<file path="src/rtl/res_st_sched_if.sv">
// Allocation, wakeup, issue and occupancy signals between rename, the
// reservation-station scheduler and the back end.
interface res_st_sched_if #(
    parameter int unsigned RES_ST_DEPTH = 16,
    parameter int unsigned TAG_WIDTH    = 6
);
    localparam int unsigned ADDR_W = $clog2(RES_ST_DEPTH);

    logic                 alloc_req;
    logic [TAG_WIDTH-1:0] alloc_rs1_tag;
    logic [TAG_WIDTH-1:0] alloc_rs2_tag;
    logic                 alloc_rs1_rdy;
    logic                 alloc_rs2_rdy;
    logic                 alloc_gnt;
    logic [ADDR_W-1:0]    alloc_addr;
    logic                 wb_valid;
    logic [TAG_WIDTH-1:0] wb_tag;
    logic                 schedule_en;
    logic                 iss0_valid;
    logic                 iss1_valid;
    logic [ADDR_W-1:0]    iss0_addr;
    logic [ADDR_W-1:0]    iss1_addr;
    logic                 flush;
    logic [ADDR_W:0]      count;
    logic                 full;

    modport master (
        output alloc_req, alloc_rs1_tag, alloc_rs2_tag, alloc_rs1_rdy, alloc_rs2_rdy,
        output wb_valid, wb_tag, schedule_en, flush,
        input  alloc_gnt, alloc_addr, iss0_valid, iss1_valid, iss0_addr, iss1_addr,
        input  count, full
    );

    modport slave (
        input  alloc_req, alloc_rs1_tag, alloc_rs2_tag, alloc_rs1_rdy, alloc_rs2_rdy,
        input  wb_valid, wb_tag, schedule_en, flush,
        output alloc_gnt, alloc_addr, iss0_valid, iss1_valid, iss0_addr, iss1_addr,
        output count, full
    );
endinterface

</file>
<file path="src/rtl/res_st_sched.sv">
// Reservation-station occupancy tracker, tag wakeup and two-wide
// lowest-index-first issue selector.
module res_st_sched #(
    parameter int unsigned RES_ST_DEPTH      = 16,
    parameter int unsigned PHY_RF_ADDR_WIDTH = 6,
    parameter int unsigned TAG_WIDTH         = PHY_RF_ADDR_WIDTH
) (
    input logic           clk,
    input logic           rst,
    res_st_sched_if.slave bus
);
    localparam int unsigned ADDR_W = $clog2(RES_ST_DEPTH);
    localparam int unsigned CNT_W  = ADDR_W + 1;

    logic [RES_ST_DEPTH-1:0] valid;
    logic [RES_ST_DEPTH-1:0] rs1_rdy;
    logic [RES_ST_DEPTH-1:0] rs2_rdy;
    logic [TAG_WIDTH-1:0]    rs1_tag [RES_ST_DEPTH];
    logic [TAG_WIDTH-1:0]    rs2_tag [RES_ST_DEPTH];

    logic                    iss0_valid_q;
    logic                    iss1_valid_q;
    logic [ADDR_W-1:0]       iss0_addr_q;
    logic [ADDR_W-1:0]       iss1_addr_q;
    logic [CNT_W-1:0]        count_q;

    logic [ADDR_W-1:0]       free_addr;
    logic                    free_found;
    logic                    full_c;
    logic                    gnt_c;
    logic                    alloc_rs1_rdy_c;
    logic                    alloc_rs2_rdy_c;
    logic [RES_ST_DEPTH-1:0] eligible;
    logic [RES_ST_DEPTH-1:0] wake_rs1;
    logic [RES_ST_DEPTH-1:0] wake_rs2;
    logic [ADDR_W-1:0]       sel0;
    logic [ADDR_W-1:0]       sel1;
    logic [1:0]              n_found;
    logic                    take0;
    logic                    take1;

    // Lowest-index free entry; stays 0 when the station is full.
    always_comb begin
        free_addr  = '0;
        free_found = 1'b0;
        for (int i = 0; i < int'(RES_ST_DEPTH); i++) begin
            if (!valid[i] && !free_found) begin
                free_addr  = ADDR_W'(i);
                free_found = 1'b1;
            end
        end
    end

    assign full_c = (count_q == CNT_W'(RES_ST_DEPTH));
    assign gnt_c  = bus.alloc_req & ~full_c & ~bus.flush & rst;

    // Writeback bypass so an allocating uop never misses a same-cycle broadcast.
    assign alloc_rs1_rdy_c = bus.alloc_rs1_rdy | (bus.wb_valid & (bus.alloc_rs1_tag == bus.wb_tag));
    assign alloc_rs2_rdy_c = bus.alloc_rs2_rdy | (bus.wb_valid & (bus.alloc_rs2_tag == bus.wb_tag));

    always_comb begin
        for (int i = 0; i < int'(RES_ST_DEPTH); i++) begin
            wake_rs1[i] = valid[i] & bus.wb_valid & (rs1_tag[i] == bus.wb_tag);
            wake_rs2[i] = valid[i] & bus.wb_valid & (rs2_tag[i] == bus.wb_tag);
        end
    end

    assign eligible = valid & rs1_rdy & rs2_rdy;

    // First and second lowest-index eligible entries from registered state.
    always_comb begin
        sel0    = '0;
        sel1    = '0;
        n_found = 2'd0;
        for (int i = 0; i < int'(RES_ST_DEPTH); i++) begin
            if (eligible[i]) begin
                if (n_found == 2'd0) begin
                    sel0 = ADDR_W'(i);
                end else if (n_found == 2'd1) begin
                    sel1 = ADDR_W'(i);
                end
                if (n_found != 2'd2) begin
                    n_found = n_found + 2'd1;
                end
            end
        end
    end

    assign take0 = bus.schedule_en & (n_found != 2'd0);
    assign take1 = bus.schedule_en & (n_found == 2'd2);

    always_ff @(posedge clk) begin
        if (!rst) begin
            valid        <= '0;
            rs1_rdy      <= '0;
            rs2_rdy      <= '0;
            for (int i = 0; i < int'(RES_ST_DEPTH); i++) begin
                rs1_tag[i] <= '0;
                rs2_tag[i] <= '0;
            end
            iss0_valid_q <= 1'b0;
            iss1_valid_q <= 1'b0;
            iss0_addr_q  <= '0;
            iss1_addr_q  <= '0;
            count_q      <= '0;
        end else if (bus.flush) begin
            valid        <= '0;
            iss0_valid_q <= 1'b0;
            iss1_valid_q <= 1'b0;
            iss0_addr_q  <= '0;
            iss1_addr_q  <= '0;
            count_q      <= '0;
        end else begin
            for (int i = 0; i < int'(RES_ST_DEPTH); i++) begin
                if (wake_rs1[i]) rs1_rdy[i] <= 1'b1;
                if (wake_rs2[i]) rs2_rdy[i] <= 1'b1;
                if ((take0 && (sel0 == ADDR_W'(i))) || (take1 && (sel1 == ADDR_W'(i)))) begin
                    valid[i] <= 1'b0;
                end
                // The allocated slot is free, so it never collides with an issued one.
                if (gnt_c && (free_addr == ADDR_W'(i))) begin
                    valid[i]   <= 1'b1;
                    rs1_tag[i] <= bus.alloc_rs1_tag;
                    rs2_tag[i] <= bus.alloc_rs2_tag;
                    rs1_rdy[i] <= alloc_rs1_rdy_c;
                    rs2_rdy[i] <= alloc_rs2_rdy_c;
                end
            end
            iss0_valid_q <= take0;
            iss1_valid_q <= take1;
            iss0_addr_q  <= take0 ? sel0 : '0;
            iss1_addr_q  <= take1 ? sel1 : '0;
            count_q      <= count_q + CNT_W'(gnt_c) - CNT_W'(take0) - CNT_W'(take1);
        end
    end

    assign bus.alloc_gnt  = gnt_c;
    assign bus.alloc_addr = free_addr;
    assign bus.full       = full_c;
    assign bus.count      = count_q;
    assign bus.iss0_valid = iss0_valid_q;
    assign bus.iss1_valid = iss1_valid_q;
    assign bus.iss0_addr  = iss0_addr_q;
    assign bus.iss1_addr  = iss1_addr_q;
endmodule

</file>
<file path="src/flat_wrapper.sv">
// flat-port wrapper written by rule: the top's interface ports become plain ports
module res_st_sched_flat 
#(
    parameter int unsigned RES_ST_DEPTH      = 16,
    parameter int unsigned PHY_RF_ADDR_WIDTH = 6,
    parameter int unsigned TAG_WIDTH         = PHY_RF_ADDR_WIDTH
)
  (clk, rst, bus_alloc_req, bus_alloc_rs1_tag, bus_alloc_rs2_tag, bus_alloc_rs1_rdy, bus_alloc_rs2_rdy, bus_wb_valid, bus_wb_tag, bus_schedule_en, bus_flush, bus_alloc_gnt, bus_alloc_addr, bus_iss0_valid, bus_iss1_valid, bus_iss0_addr, bus_iss1_addr, bus_count, bus_full);
  res_st_sched_if #(.RES_ST_DEPTH(RES_ST_DEPTH), .TAG_WIDTH(TAG_WIDTH)) bus_i ();
  input logic clk;
  input logic rst;
  input wire logic [$bits(bus_i.alloc_req)-1:0] bus_alloc_req;
  input wire logic [$bits(bus_i.alloc_rs1_tag)-1:0] bus_alloc_rs1_tag;
  input wire logic [$bits(bus_i.alloc_rs2_tag)-1:0] bus_alloc_rs2_tag;
  input wire logic [$bits(bus_i.alloc_rs1_rdy)-1:0] bus_alloc_rs1_rdy;
  input wire logic [$bits(bus_i.alloc_rs2_rdy)-1:0] bus_alloc_rs2_rdy;
  input wire logic [$bits(bus_i.wb_valid)-1:0] bus_wb_valid;
  input wire logic [$bits(bus_i.wb_tag)-1:0] bus_wb_tag;
  input wire logic [$bits(bus_i.schedule_en)-1:0] bus_schedule_en;
  input wire logic [$bits(bus_i.flush)-1:0] bus_flush;
  output wire logic [$bits(bus_i.alloc_gnt)-1:0] bus_alloc_gnt;
  output wire logic [$bits(bus_i.alloc_addr)-1:0] bus_alloc_addr;
  output wire logic [$bits(bus_i.iss0_valid)-1:0] bus_iss0_valid;
  output wire logic [$bits(bus_i.iss1_valid)-1:0] bus_iss1_valid;
  output wire logic [$bits(bus_i.iss0_addr)-1:0] bus_iss0_addr;
  output wire logic [$bits(bus_i.iss1_addr)-1:0] bus_iss1_addr;
  output wire logic [$bits(bus_i.count)-1:0] bus_count;
  output wire logic [$bits(bus_i.full)-1:0] bus_full;
  assign bus_i.alloc_req = bus_alloc_req;
  assign bus_i.alloc_rs1_tag = bus_alloc_rs1_tag;
  assign bus_i.alloc_rs2_tag = bus_alloc_rs2_tag;
  assign bus_i.alloc_rs1_rdy = bus_alloc_rs1_rdy;
  assign bus_i.alloc_rs2_rdy = bus_alloc_rs2_rdy;
  assign bus_i.wb_valid = bus_wb_valid;
  assign bus_i.wb_tag = bus_wb_tag;
  assign bus_i.schedule_en = bus_schedule_en;
  assign bus_i.flush = bus_flush;
  assign bus_alloc_gnt = bus_i.alloc_gnt;
  assign bus_alloc_addr = bus_i.alloc_addr;
  assign bus_iss0_valid = bus_i.iss0_valid;
  assign bus_iss1_valid = bus_i.iss1_valid;
  assign bus_iss0_addr = bus_i.iss0_addr;
  assign bus_iss1_addr = bus_i.iss1_addr;
  assign bus_count = bus_i.count;
  assign bus_full = bus_i.full;
  res_st_sched #(.RES_ST_DEPTH(RES_ST_DEPTH), .PHY_RF_ADDR_WIDTH(PHY_RF_ADDR_WIDTH), .TAG_WIDTH(TAG_WIDTH)) u_core (.clk(clk), .rst(rst), .bus(bus_i));
endmodule
</file>
<file path="config.mk">
export PLATFORM = asap7
export DESIGN_NAME = res_st_sched_flat
export DESIGN_NICKNAME = d
export VERILOG_FILES = /design/src/rtl/res_st_sched_if.sv /design/src/rtl/res_st_sched.sv /design/src/flat_wrapper.sv
export SDC_FILE = /design/constraint.sdc
export NUM_CORES = 1
export LEC_CHECK = 0
export BUFFER_PORTS_ARGS = -buffer_cell BUFx2_ASAP7_75t_R
export CORE_ASPECT_RATIO = 0.5
export CORE_MARGIN = 0.5
export CORE_UTILIZATION = 55
export CORNER = BC
export CTS_CLUSTER_DIAMETER = 50
export CTS_CLUSTER_SIZE = 40
export DETAILED_ROUTE_END_ITERATION = 10
export PLACE_DENSITY = 0.74
export SLEW_MARGIN = 20
export SYNTH_ARGS = -nofsm -noshare
export SYNTH_HDL_FRONTEND = slang
export SYNTH_SLANG_ARGS = --single-unit
</file>
<file path="constraint.sdc">
# times in ps, capacitances in fF
create_clock -name clk -period 1760 [get_ports clk]
set_input_delay 176 -clock clk [delete_from_list [all_inputs] [get_ports clk]]
set_output_delay 176 -clock clk [all_outputs]
set_load 3 [all_outputs]
</file>
## Yosys cells after proc, flatten, opt, wreduce, memory -nomap -nowiden

Memory sizes are Yosys's and may differ from the RTL's.
Index checks and enable logic that the tools add are counted.
W data, S select, Z words.

| storage, ports and cells | value |
|---|---|
| register bits after elaboration | 63 |
| output and inout bits | 21 |
| input bits | 26 |
| memories kept | 2 |
| bits in writable memories | 192 |
| word-level logic and storage cells | 819 |

Memory list:

| name | words | width | rd ports | clocked after Yosys merged registers in | wr ports | line | source |
|---|---|---|---|---|---|---|---|
| u_core.rs1_tag | 16 | 6 | 16 | 0 | 16 | res_st_sched.sv:18 | `logic [TAG_WIDTH-1:0] rs1_tag [RES_ST_DEPTH];` |
| u_core.rs2_tag | 16 | 6 | 16 | 0 | 16 | res_st_sched.sv:19 | `logic [TAG_WIDTH-1:0] rs2_tag [RES_ST_DEPTH];` |

| operators by class | value |
|---|---|
| add/subtract/negate cells | 18 |
| eq/ne operators | 111 |
| bitwise operators | 96 |
| reduce and logical (&&, ||, !) cells | 210 |
| multiplexer cells | 329 |

Operators by type and width:

| operator | number |
|---|---|
| $mux W4 | 87 |
| $eq A6 B6 Y1 | 34 |
| $mux W6 | 32 |
| $mux W1 | 180 |
| $reduce_bool A2 Y1 | 49 |
| $eq A4 B4 Y1 const B | 24 |
| $reduce_and A2 Y1 | 32 |
| $logic_and A1 B1 Y1 | 63 |
| $mux W2 | 30 |
| $and A1 B1 Y1 | 55 |
| $eq A4 B3 Y1 const B | 12 |
| $or A1 B1 Y1 | 34 |
| $and A16 B16 Y16 | 2 |
| $logic_not A2 Y1 | 15 |
| $logic_not A1 Y1 | 29 |
| $add A2 B1 Y2 const B | 14 |
| $eq A2 B1 Y1 const B | 14 |
| $ne A2 B2 Y1 const B | 14 |
| $eq A4 B2 Y1 const B | 6 |
| $logic_or A1 B1 Y1 | 16 |
| $eq A4 B1 Y1 const B | 3 |
| $logic_not A4 Y1 | 3 |
| $sub A5 B1 Y5 | 2 |
| $reduce_or A3 Y1 | 2 |
| other kinds (8) | 12 |

## Depth between registers and ports, before layout

Gate-level depths: netlist of run 1.

| depth | value |
|---|---|
| word-level depth | 54 |
| gate-level depth with buffers | 27 |
| depth with buffers taken out | 25 |

## Least setup slack after synthesis of run 1

Ideal clock, no wire load.

| timing path | value |
|---|---|
| path type | register to register |
| from | register u_core.valid[1] |
| to | register u_core.count_q[3] (netlist: u_core.bus.count[3]) |
| stages on the path, launching flop included | 26 |
| data arrival time | 614.3 ps |
| period minus slack after synthesis | 629.3 ps |
| required time | 1745.0 ps |
| library setup time | 15.0 ps |
| path buffers | 3 |
| setup slack | 1130.7 ps |
| cell sequence | DFFHQNx1 > BUFx6f > OA33x2 > BUFx6f > OA221x2 > OA33x2 > NOR2x1 > OR2x2 > OR3x1 > NOR2x1 > AOI21x1 > NOR2x1 > OR3x1 > OR3x1 > FAx1 > BUFx2 > OA211x2 > OR5x1 > AOI21x1 > XNOR2x1 > AO32x2 > NAND2x1 > FAx1 > XNOR2x2 > XNOR2x2 > AND2x2 |

| on the way | value |
|---|---|
| cells in the longest elaborated chain, start to end | 49 |
| elaborated cells between the ends (all ways) | 65 |
| those cells by class | add/sub: 16; eq/ne: 15; mux: 29; bitwise: 4; reduce/logical: 1 |

Ends and longest elaborated chain:

| what | line | source |
|---|---|---|
| start, declared | res_st_sched.sv:15 | `logic [RES_ST_DEPTH-1:0] valid;` |
| start signal, assigned | res_st_sched.sv:94 | `valid <= '0;` |
| start signal, assigned | res_st_sched.sv:107 | `valid <= '0;` |
| start signal, assigned by index | res_st_sched.sv:118 | `valid[i] <= 1'b0;` |
| $and A16 B16 Y16 * (2 in series) | res_st_sched.sv:68 | `assign eligible = valid & rs1_rdy & rs2_rdy;` |
| $mux W2 * | res_st_sched.sv:76 | `if (eligible[i]) begin` |
| $add A2 B1 Y2 or $ne A2 B2 Y1 (tied branches) | res_st_sched.sv:83, res_st_sched.sv:82 |  |
| $mux W2 | res_st_sched.sv:82 | `if (n_found != 2'd2) begin` |
| $mux W2 * | res_st_sched.sv:76 |  |
| $add A2 B1 Y2 or $ne A2 B2 Y1 (tied branches) | res_st_sched.sv:83, res_st_sched.sv:82 |  |
| $mux W2 | res_st_sched.sv:82 |  |
| $mux W2 * | res_st_sched.sv:76 |  |
| [... 32 more ...] | n/a |  |
| $mux W2 * | res_st_sched.sv:76 |  |
| $add A2 B1 Y2 or $ne A2 B2 Y1 (tied branches) | res_st_sched.sv:83, res_st_sched.sv:82 |  |
| $mux W2 | res_st_sched.sv:82 |  |
| $mux W2 * | res_st_sched.sv:76 |  |
| $reduce_bool A2 Y1 | res_st_sched.sv:89 | `assign take0 = bus.schedule_en & (n_found != 2'd0);` |
| $and A1 B1 Y1 | res_st_sched.sv:89 |  |
| $sub A5 B1 Y5 | res_st_sched.sv:133 | `count_q <= count_q + CNT_W'(gnt_c) - CNT_W'(take0) - CNT_W'(take1);` |
| $sub A5 B1 Y5 * | res_st_sched.sv:133 |  |
| end signal, assigned | res_st_sched.sv:133 |  |
| end, declared | res_st_sched.sv:25 | `logic [CNT_W-1:0] count_q;` |

Every way passes the cells marked *; elsewhere a longest branch is shown, timed or not.
A chain may end at the register's enable or synchronous reset.

## Worst setup path in the final report of run 1

Ends and elaborated chain as after synthesis.

==> metrics, run 1 <==
DP Worst Slack=961 ps; antenna-violating nets left=0; sequential power share=between 50 and 60%; gr usage total=13.4%; ANT cells=0; complex-gate fraction of the synthesized area=17.9%; gp weighted congestion=0.594; final worst path period share=46.2%; DRT iter0 DRCs=~440; Worst Reg-to-Reg Cells=22; Yosys reg bits=255; Int Power=287 uW; Pins Over Slew Limit=0; Critical path origin=u_core.valid[1]; syn nets=1,674; outcome=completed; R2R Path End=u_core.bus.count[3]; post-synthesis xor/xnor area fraction=15.4%; share of layout cells above drive strength 1=around 29%; Reg2Reg Setup Slack=947 ps; vias per inst=between 8 and 9; Switching Fraction=24.5%; DP Wirelength=3040 um; f_max=1230 MHz; sequential-to-total area share from yosys stat=35.3%; clock slew at reported path FFs=20 ps; largest net degree at the start of global routing=between 100 and 150; largest area contributor in the netlist=DFFHQNx1; wire length on M2=1750 um; M4 WL=644 um; Crit Path Class=flop to flop; hold_buf cts=0; Sw Pwr=~93 uW; RSZ-0062 raised after global routing=false; combined area of the multi-input logic cells=118 um^2; WL final=4830 um; CTS H-tree lvls=1; Yosys top cell area share=roughly a third; TNS Setup=0 ps; root buf cell=BUFx8; Pre-antenna DRT Iters=4; CP Max Fanout=13; Final Hold Vio Count=0; Post-synth ARST share=0%; hold crit path type=flop to flop; Leak Pwr=0.148 uW; logic gate share of total power=9.8%; Worst-Margin Slew=278 ps; CTS Buf Count=10; # clock sinks=255; clock buffer depth=3; area share of and/or/nand/nor cells after synthesis=roughly 23%; wire length per cell=approximately 2.8 um; Distinct cells, synth=44; Critical Path Sink=u_core.bus.count[3]; Tmin final=813 ps; setup ws final=947 ps; Die Span X=28.7 um; crit start category=flop; clock latency on the worst-skew pair=approximately 71 ps; R2R Path Start=u_core.valid[1]; MaxCap Viol Count=0; Post-Synthesis Cells=1,646; Critical Path End Type=flop; global route total overflow=0; Setup Fix Bufs, Post-CTS=0; Layout area overhead=0.442%; CTS tree=done; # port buffers=46; Synth Area per Inst=0.128 um^2; post_cts resized=0; adder-cell area share of the yosys netlist=less than 1%; first-pass GRT wire length=7270 um; number of global-route vias before repair=13,170; Tot Pwr=380 uW; die area=between 400 and 500 um^2; Vias=14,925; final setup skew=around 13 ps; worst hold path stage count=2; VDD IR max=0.906 mV; I/O pin cnt=47; register area=between 70 and 80 um^2; setup-violating endpoint count in the final report=0; Core Area=381 um^2; ys flop type=DFFHQNx1; Initial Util=55.4%; PD cells=between 1500 and 2000 nW/um^2; Fill cells=1,897; Residual DRC=0; Die H=14.8 um; M3 wire len=2370 um; number of placement rows=51; top cells by area, synth=DFFHQNx1, XNOR2x2, AO21x1; # nets final=1,602; relative slew slack=approximately 13%; synthesized cell area=211 um^2; combinational family with the most area after synthesis=simple AND/OR/NAND/NOR gates; Worst Path Arrival=866 ps; yosys warns=1; clock share of power=32.8%; Req. time, crit path=around 1800 ps
==> cell type report <==
type	instances	area share (%)
Inverter	189	3.90
Tap cell	128	1.76
Clock inverter	1	0.262
Sequential cell	255	35.1
Multi-Input combinational cell	1071	55.8
Timing Repair Buffer	47	1.66
Clock buffer	11	1.46
==> flip-flops by register name, indices dropped and copies added, names as in the netlist <==
register / cells
u_core.rs2_tag: 96
u_core.valid: 16
u_core.rs1_tag: 96
u_core.bus.iss1_valid: 1
u_core.bus.iss0_addr: 4
u_core.bus.iss1_addr: 4
u_core.bus.count: 5
u_core.bus.iss0_valid: 1
u_core.rs1_rdy: 16
u_core.rs2_rdy: 16
==> cell families after synthesis <==
logic type,after synthesis
buffers and inverters,320
DFF,255
xor gates and xnor gates,202
adders and majority gates,4
AOI/OAI and AO/OA,356
and+or+nand+nor,509
==> layer usage <==
metal / vias up / global-route usage (%)
M7: - / 0
M6: 0 / 0
M5: 2 / 1.25
M4: 105 / 3.48
M3: 1133 / 27.3
M2: 8227 / 32.6
M1: 5458 / -
==> critical path, stage by stage (launching register included) <==
cell	delay [ps]
DFFHQNx1	62
OR3x1	44
OA211x2	32
AO32x1	32
NOR3x1	27
AO22x2	28
OR3x1	22
NOR2x1	18
AOI21x1	20
NOR2x1	17
OR3x1	26
OR3x1	25
FAx1	143
OA211x2	78
OR5x1	42
AOI21x1	38
XNOR2x1	23
AO32x2	26
NAND2x1	10
FAx1	21
XNOR2x2	28
XNOR2x2	20
AND2x2	14
==> worst min path at each step <==
stage                             from                  to  slack, ps
global route        u_core.rs2_rdy[11]  u_core.rs2_rdy[11]         46
floorplan           u_core.rs2_rdy[11]  u_core.rs2_rdy[11]         43
CTS                 u_core.rs2_rdy[13]  u_core.rs2_rdy[13]         45
global placement    u_core.rs2_rdy[13]  u_core.rs2_rdy[13]         44
detailed placement  u_core.rs2_rdy[13]  u_core.rs2_rdy[13]         44
finish              u_core.rs2_rdy[13]  u_core.rs2_rdy[13]         45
==> layout by cell type, fill, tap and decap left out, drive strengths merged, types with 26 or more instances in the layout <==
cell    netlist  layout
NAND2       128     128
AO21        174     174
INV         189     189
OA211       111     111
AND3        161     161
OR3          44      44
OR4          53      53
XNOR2       200     200
DFFHQN      255     255
OR5          36      36
BUF         131      58
AND2         26      26
==> cell usage after synthesis, types with 10 or more instances <==
library cell and instances:
AOI21x1 10, AND2x2 25, AND4x1 16, OR2x2 16, OA21x2 19, NAND2x1 128
NOR3x1 10, INVx1 189, AO21x1 174, DFFHQNx1 255, OR5x1 36, NOR2x1 17
BUFx2 123, XNOR2x2 199, OR3x1 43, OA211x2 111, OR4x1 52, AND3x1 159
==> through the flow <==
stage          utilization (%)  hold WS (ps)  instance area (um^2)  instances
6_report                  55.6          44.9                   212       1702
4_1_cts                   55.6          45.0                   212       1702
3_5_place_dp              54.7          44.5                   208       1690
5_1_grt                   55.6          46.3                   212       1702
3_3_place_gp              54.7          43.9                   208       1690
2_1_floorplan                -          42.9                   211       1646
==> power by group through the flow <==
stage / registers (uW) / logic [uW] / clock network [uW]
after floorplan: 227 / 30.6 / 0
after global placement: 227 / 36.6 / 0
after detailed placement: 227 / 36.8 / 0
after CTS: 219 / 36.9 / 125
after global routing: 219 / 38.2 / 130
final: 219 / 37.1 / 125
Note: power is estimated with default switching activity, not from simulation.
==> run 2, diff against run 1 <==
==> constraint.sdc (replaced) <==
# times in ps, capacitances in fF
create_clock -name clk -period 855 [get_ports clk]
set_input_delay 85.5 -clock clk [delete_from_list [all_inputs] [get_ports clk]]
set_output_delay 85.5 -clock clk [all_outputs]
set_load 3 [all_outputs]
==> run 2 against run 1 <==
Against the previous run:
- the flow now finishes with violations (max-slew violations)
- sequential power grew 110%
- worst hold slack is essentially flat
- via count grew 0.81%
- register-to-register slack lost 790 ps
- power grew 110%
- largest power group unchanged
==> metrics, run 2 (synthesis results as in run 1) <==
outcome=complete, but fails checks; failing checks=max-slew violations; number of placement rows=51; Worst Path Arrival=751 ps; Vias=15,046; Tmin final=around 700 ps; Reg2Reg Setup Slack=roughly 160 ps; MaxCap Viol Count=0; CTS Buf Count=10; clock slew at reported path FFs=~21 ps; setup-violating endpoint count in the final report=0; most frequent cells in the layout=DFFHQNx1, XNOR2x2, INVx1; f_max=1440 MHz; share of layout cells above drive strength 1=28.8%; Die H=about 15 um; post_cts resized=0; worst hold path stage count=2; Req. time, crit path=910 ps; TNS Setup=0 ps; vias per inst=8.83; biggest regs=u_core.rs1_tag (96), u_core.rs2_tag (96); R2R Path Start=u_core.valid[1]; ANT cells=0; Fill cells=1,841; global route total overflow=0; hold crit path type=flop to flop; Tot Pwr=784 uW; Crit Path Class=flop to flop; crit start category=flop; CTS H-tree lvls=1; hold_buf cts=0; relative slew slack=-6.94%; wire length per cell=2.81 um; RSZ-0062 raised after global routing=false; Final Hold Slack=44.8 ps; Initial Util=between 50 and 60%; Worst Hold Launch=u_core.rs2_rdy[11]; antenna-violating nets left=0; number of global-route vias before repair=13,296; gp weighted congestion=between 0.5 and 0.6; Pre-antenna DRT Iters=4; Leak Pwr=between 0.1 and 0.15 uW; clock latency on the worst-skew pair=65 ps; Worst Reg-to-Reg Cells=26; final setup skew=9.33 ps; Worst-Margin Slew=342 ps; # nets final=1,604; Hold Path End=u_core.rs2_rdy[11]; I/O pin cnt=47; # clock sinks=around 260; die area=between 400 and 500 um^2; Critical Path End Type=flop; DP Wirelength=3020 um; PD cells=3700 nW/um^2; R2R Path End=u_core.bus.count[3]; clock buffer depth=3; CP Max Fanout=13; WL final=around 4800 um; Die Span X=around 29 um; Final Hold Vio Count=0; gr usage total=13.2%; DRT iter0 DRCs=500; root buf cell=BUFx8; Setup Fix Bufs, Post-CTS=0; VDD IR max=~2.0 mV; Core Area=381 um^2; first-pass GRT wire length=7210 um; Pins Over Slew Limit=56; largest net degree at the start of global routing=127; most common cell after layout, fill and taps aside=DFFHQNx1; final worst path period share=roughly 81%; Residual DRC=0; CTS tree=done; # port buffers=46; Layout area overhead=0.636%
==> run 2: worst max-delay path, cell delays in order, from the launching register on <==
cell and delay, ps:
DFFHQNx1 62, OR3x1 44, OA211x2 32, AO32x1 32, NOR3x1 27, AO22x2 28
OR3x1 22, NOR2x1 19, AOI21x1 21, NOR2x1 17, OR3x1 25, OR3x1 24
FAx1 30, BUFx3 26, AO21x1 15, INVx1 6, AO21x1 17, AO211x2 18
OR5x1 35, AOI21x1 38, XNOR2x1 23, AO32x2 26, NAND2x1 10, FAx1 21
XNOR2x2 28, XNOR2x2 20, AND2x2 14
==> run 2: worst max path at each step <==
stage,startpoint,to,cells after the start
2_1_floorplan,u_core.valid[1],u_core.bus.count[3],25
3_3_place_gp,u_core.valid[1],u_core.bus.count[3],26
6_report,u_core.valid[1],u_core.bus.count[3],26
4_1_cts,u_core.valid[1],u_core.bus.count[3],26
3_5_place_dp,u_core.valid[1],u_core.bus.count[3],26
5_1_grt,u_core.valid[1],u_core.bus.count[3],26
==> run 2: report_power, final <==
part	internal, uW	leakage, uW	switching, uW	total (uW)
combinational	36.8	0.103	40.1	77.0
sequential	448	0.0421	1.52	450
clock	106	0.00340	151	257
total	592	0.149	192	784
==> run 2: cell type report <==
| cell class | count | area (um^2) | area share (%) |
|---|---|---|---|
| clock buffer | 11 | 3.09 | 1.46 |
| sequential | 255 | 74.4 | 35.0 |
| tap | 128 | 3.73 | 1.76 |
| timing repair buffer | 49 | 3.92 | 1.85 |
| inverter | 189 | 8.27 | 3.90 |
| clock inverter | 1 | 0.554 | 0.261 |
| multi-input combinational | 1071 | 118 | 55.7 |
==> run 2: stage by stage <==
stage	cells	utilization, %	setup WS (ps)	area (um^2)
after floorplan	1646	-	226	211
after global placement	1691	54.7	183	208
after detailed placement	1691	54.7	170	208
after CTS	1703	55.7	171	212
after global routing	1704	55.7	137	212
final	1704	55.7	159	212
==> run 2: layer usage <==
metal,wire length (um),track usage [%]
M5,63,1.22
M2,1810,33.4
M3,2320,26.7
M4,595,2.58
M6,0,0
M7,0,0
==> run 3, diff against run 2 <==
--- a/config.mk
+++ b/config.mk
@@ -5,6 +5,7 @@
 export SDC_FILE = /design/constraint.sdc
 export NUM_CORES = 1
 export LEC_CHECK = 0
+export ABC_AREA = 1
 export BUFFER_PORTS_ARGS = -buffer_cell BUFx2_ASAP7_75t_R
 export CORE_ASPECT_RATIO = 0.5
 export CORE_MARGIN = 0.5
@@ -13,7 +14,7 @@
 export CTS_CLUSTER_DIAMETER = 50
 export CTS_CLUSTER_SIZE = 40
 export DETAILED_ROUTE_END_ITERATION = 10
-export PLACE_DENSITY = 0.74
+export PLACE_DENSITY = 0.77
 export SLEW_MARGIN = 20
 export SYNTH_ARGS = -nofsm -noshare
 export SYNTH_HDL_FRONTEND = slang
==> constraint.sdc (replaced) <==
# times in ps, capacitances in fF
create_clock -name clk -period 585 [get_ports clk]
set_input_delay 58.5 -clock clk [delete_from_list [all_inputs] [get_ports clk]]
set_output_delay 58.5 -clock clk [all_outputs]
set_load 3 [all_outputs]
==> run 3 against run 2 <==
Against the previous run:
- synthesized cell count shrank 3.6%
- clock skew shrank 0.13 ps
- worst setup slack lost 130 ps
- first-iteration DRC count shrank 12%
- final cell count grew 0.12%
- the run now ends clean
- maximum frequency grew 24%
- final area shrank 0.65%
- synthesized area shrank 3.2%
- clock power grew 48%
- die area shrank 3.0%
==> metrics, run 3 <==
Crit Path Class=flop to flop; Distinct cells, synth=41; MaxCap Viol Count=0; final setup skew=just over 9 ps; global route total overflow=0; critical path's slowest cell=DFFHQNx1; most frequent cells after synthesis=DFFHQNx1, INVx1, NOR2x1; Layout area overhead=3.30%; Residual DRC=0; Pins Over Slew Limit=0; Final Non-Filler Cells=1,706; hold crit path type=input port to flop; final worst path period share=96.0%; Vias=14,988; gr usage total=13.9%; clock share of power=a little under a third; Worst-Margin Slew=just under 200 ps; CP Max Fanout=7; vias per inst=8.79; clock buffer depth=3; M4 Usage GRT=5.20%; Die Span X=28.2 um; DRT iter0 DRCs=439; # nets final=1,607; share of layout cells above drive strength 1=22.5%; clock latency on the worst-skew pair=approximately 65 ps; outcome=completed; Global Route M2 Usage=34.8%; CTS H-tree lvls=1; number of global-route vias before repair=13,054; gp weighted congestion=0.613; Final Hold Vio Count=0; root buf cell=BUFx8; clock slew at reported path FFs=22 ps; Req. time, crit path=643 ps; Int Power=905 uW; worst hold path stage count=3; sequential power share=56.4%; crit start category=flop; relative slew slack=38.0%; Sw Pwr=320 uW; ys flop type=DFFHQNx1; PD cells=5810 nW/um^2; R2R Path Start=u_core.rs2_rdy[0]; Tmin final=561 ps; Critical Path End Type=flop; TNS Setup=0 ps; top cells by area, synth=DFFHQNx1, NOR2x1, AO32x1; Final Hold Slack=20.0 ps; CTS Buf Count=10; synthesized cell area=204 um^2; Worst Hold Launch=bus_alloc_req; syn nets=1,614; Leak Pwr=0.135 uW; setup-violating endpoint count in the final report=0; Yosys top cell area share=~36%; R2R Path End=u_core.bus.count[3]; Initial Util=between 50% and 60%; Synth Area per Inst=0.129 um^2; global-route track usage on M3=26.3%; DP Wirelength=around 3400 um; Hold Path End=u_core.bus.count[0]; most common cell after layout, fill and taps aside=DFFHQNx1; Switching Fraction=26.1%; die area=413 um^2; wire length per cell=2.84 um; first-pass GRT wire length=7150 um; Yosys reg bits=between 200 and 300; Buf+Inv Stages, Crit Path=7; Placement Cell Area=slightly above 200 um^2; I/O pin cnt=47; largest net degree at the start of global routing=between 50 and 60; slowest stage delay, CP=approximately 43 ps; # clock sinks=around 260; largest area contributor in the netlist=DFFHQNx1; Die H=14.6 um; yosys warns=1; CTS tree=done; sequential-to-total area share from yosys stat=between 30 and 40%; Pre-antenna DRT Iters=4; Post-Synthesis Cells=1,586; Worst Path Arrival=619 ps; Core Area=367 um^2; Placed Cells=1,670; biggest regs=u_core.rs1_tag (96), u_core.rs2_tag (96); f_max=1780 MHz; Worst Reg-to-Reg Cells=33; CP delay by family, top=compound AO/OA/AOI/OAI gates; Reg2Reg Setup Slack=24 ps; busiest grt layer=M2; VDD IR max=3.37 mV; ANT cells=0; Post-synth ARST share=0%; WL final=4850 um; # port buffers=46; Finished Cell Area=211 um^2; number of placement rows=50; most frequent cells in the layout=DFFHQNx1, INVx1, NOR2x1; logic gate share of total power=about 13%; hold_buf cts=0; antenna-violating nets left=0
[run 3: routing by layer]
| metal | up-vias | routed length (um) |
|---|---|---|
| M1 | 5446 | - |
| M2 | 8122 | 1700 |
| M4 | 85 | 887 |
| M3 | 1325 | 2190 |
| M5 | 10 | 58 |
| M6 | 0 | 17 |
| M7 | - | 0 |
[run 3: repair_timing]
| item | 4_1_cts | 5_1_grt |
|---|---|---|
| setup buffers | 4 | 19 |
| pin swaps | 4 | 18 |
| gates resized for setup | 1 | 3 |
| setup endpoints to repair | 2 | 7 |
[run 3: worst max-delay path by stage]
stage          slack, ps             endpoint  cells past startpoint              start
2_1_floorplan        -52  u_core.bus.count[3]                     32    u_core.valid[1]
4_1_cts                3  u_core.bus.count[3]                     32  u_core.rs2_rdy[1]
6_report              24  u_core.bus.count[3]                     33  u_core.rs2_rdy[0]
3_3_place_gp           5  u_core.bus.count[3]                     31    u_core.valid[3]
5_1_grt               -7  u_core.bus.count[3]                     32    u_core.valid[1]
3_5_place_dp          -7  u_core.bus.count[3]                     31    u_core.valid[3]
[run 3: worst register-to-register path, delay by kind of cell (launching register included)]
family,cells,stage delay [ps]
flops,1,43
compound gates,14,201
simple gates,10,175
fa+ha+maj,2,57
buf+inv,7,82
[run 3: logic make-up (layout without fill, tap and decap cells)]
group / count (synthesis) / count (layout) / share of synthesized area [%]
DFF: 255 / 255 / 36.4
AOI/OAI and AO/OA: 473 / 473 / 27.1
buffers and inverters: 369 / 363 / 9.57
adders and majority gates: 2 / 2 / 0.200
xor gates and xnor gates: 114 / 114 / 8.97
and+or+nand+nor: 373 / 373 / 17.7
[run 3: final cells by class]
class / count / area [um^2]
Clock buffer: 12 / 3.16
Clock inverter: 1 / 0.554
Fill cell: 1764 / 156
Inverter: 262 / 11.6
Multi-Input combinational cell: 962 / 110
Sequential cell: 255 / 74.4
Tap cell: 126 / 3.67
Timing Repair Buffer: 88 / 7.09
[run 3: power by group through the flow]
stage               combinational [uW]  sequential (uW)  clock, uW
finish                             154              690        380
global route                       159              691        394
CTS                                152              691        378
detailed placement                 152              716          0
global placement                   150              716          0
floorplan                          134              715          0
[run 3: metrics by stage]
step	worst slack, ps	power [uW]	utilization (%)
6_report	23.7	1220	57.5
5_1_grt	-7.22	1240	57.5
4_1_cts	2.68	1220	57.0
3_5_place_dp	-6.78	868	55.9
3_3_place_gp	4.81	866	55.9
2_1_floorplan	-52.0	849	-
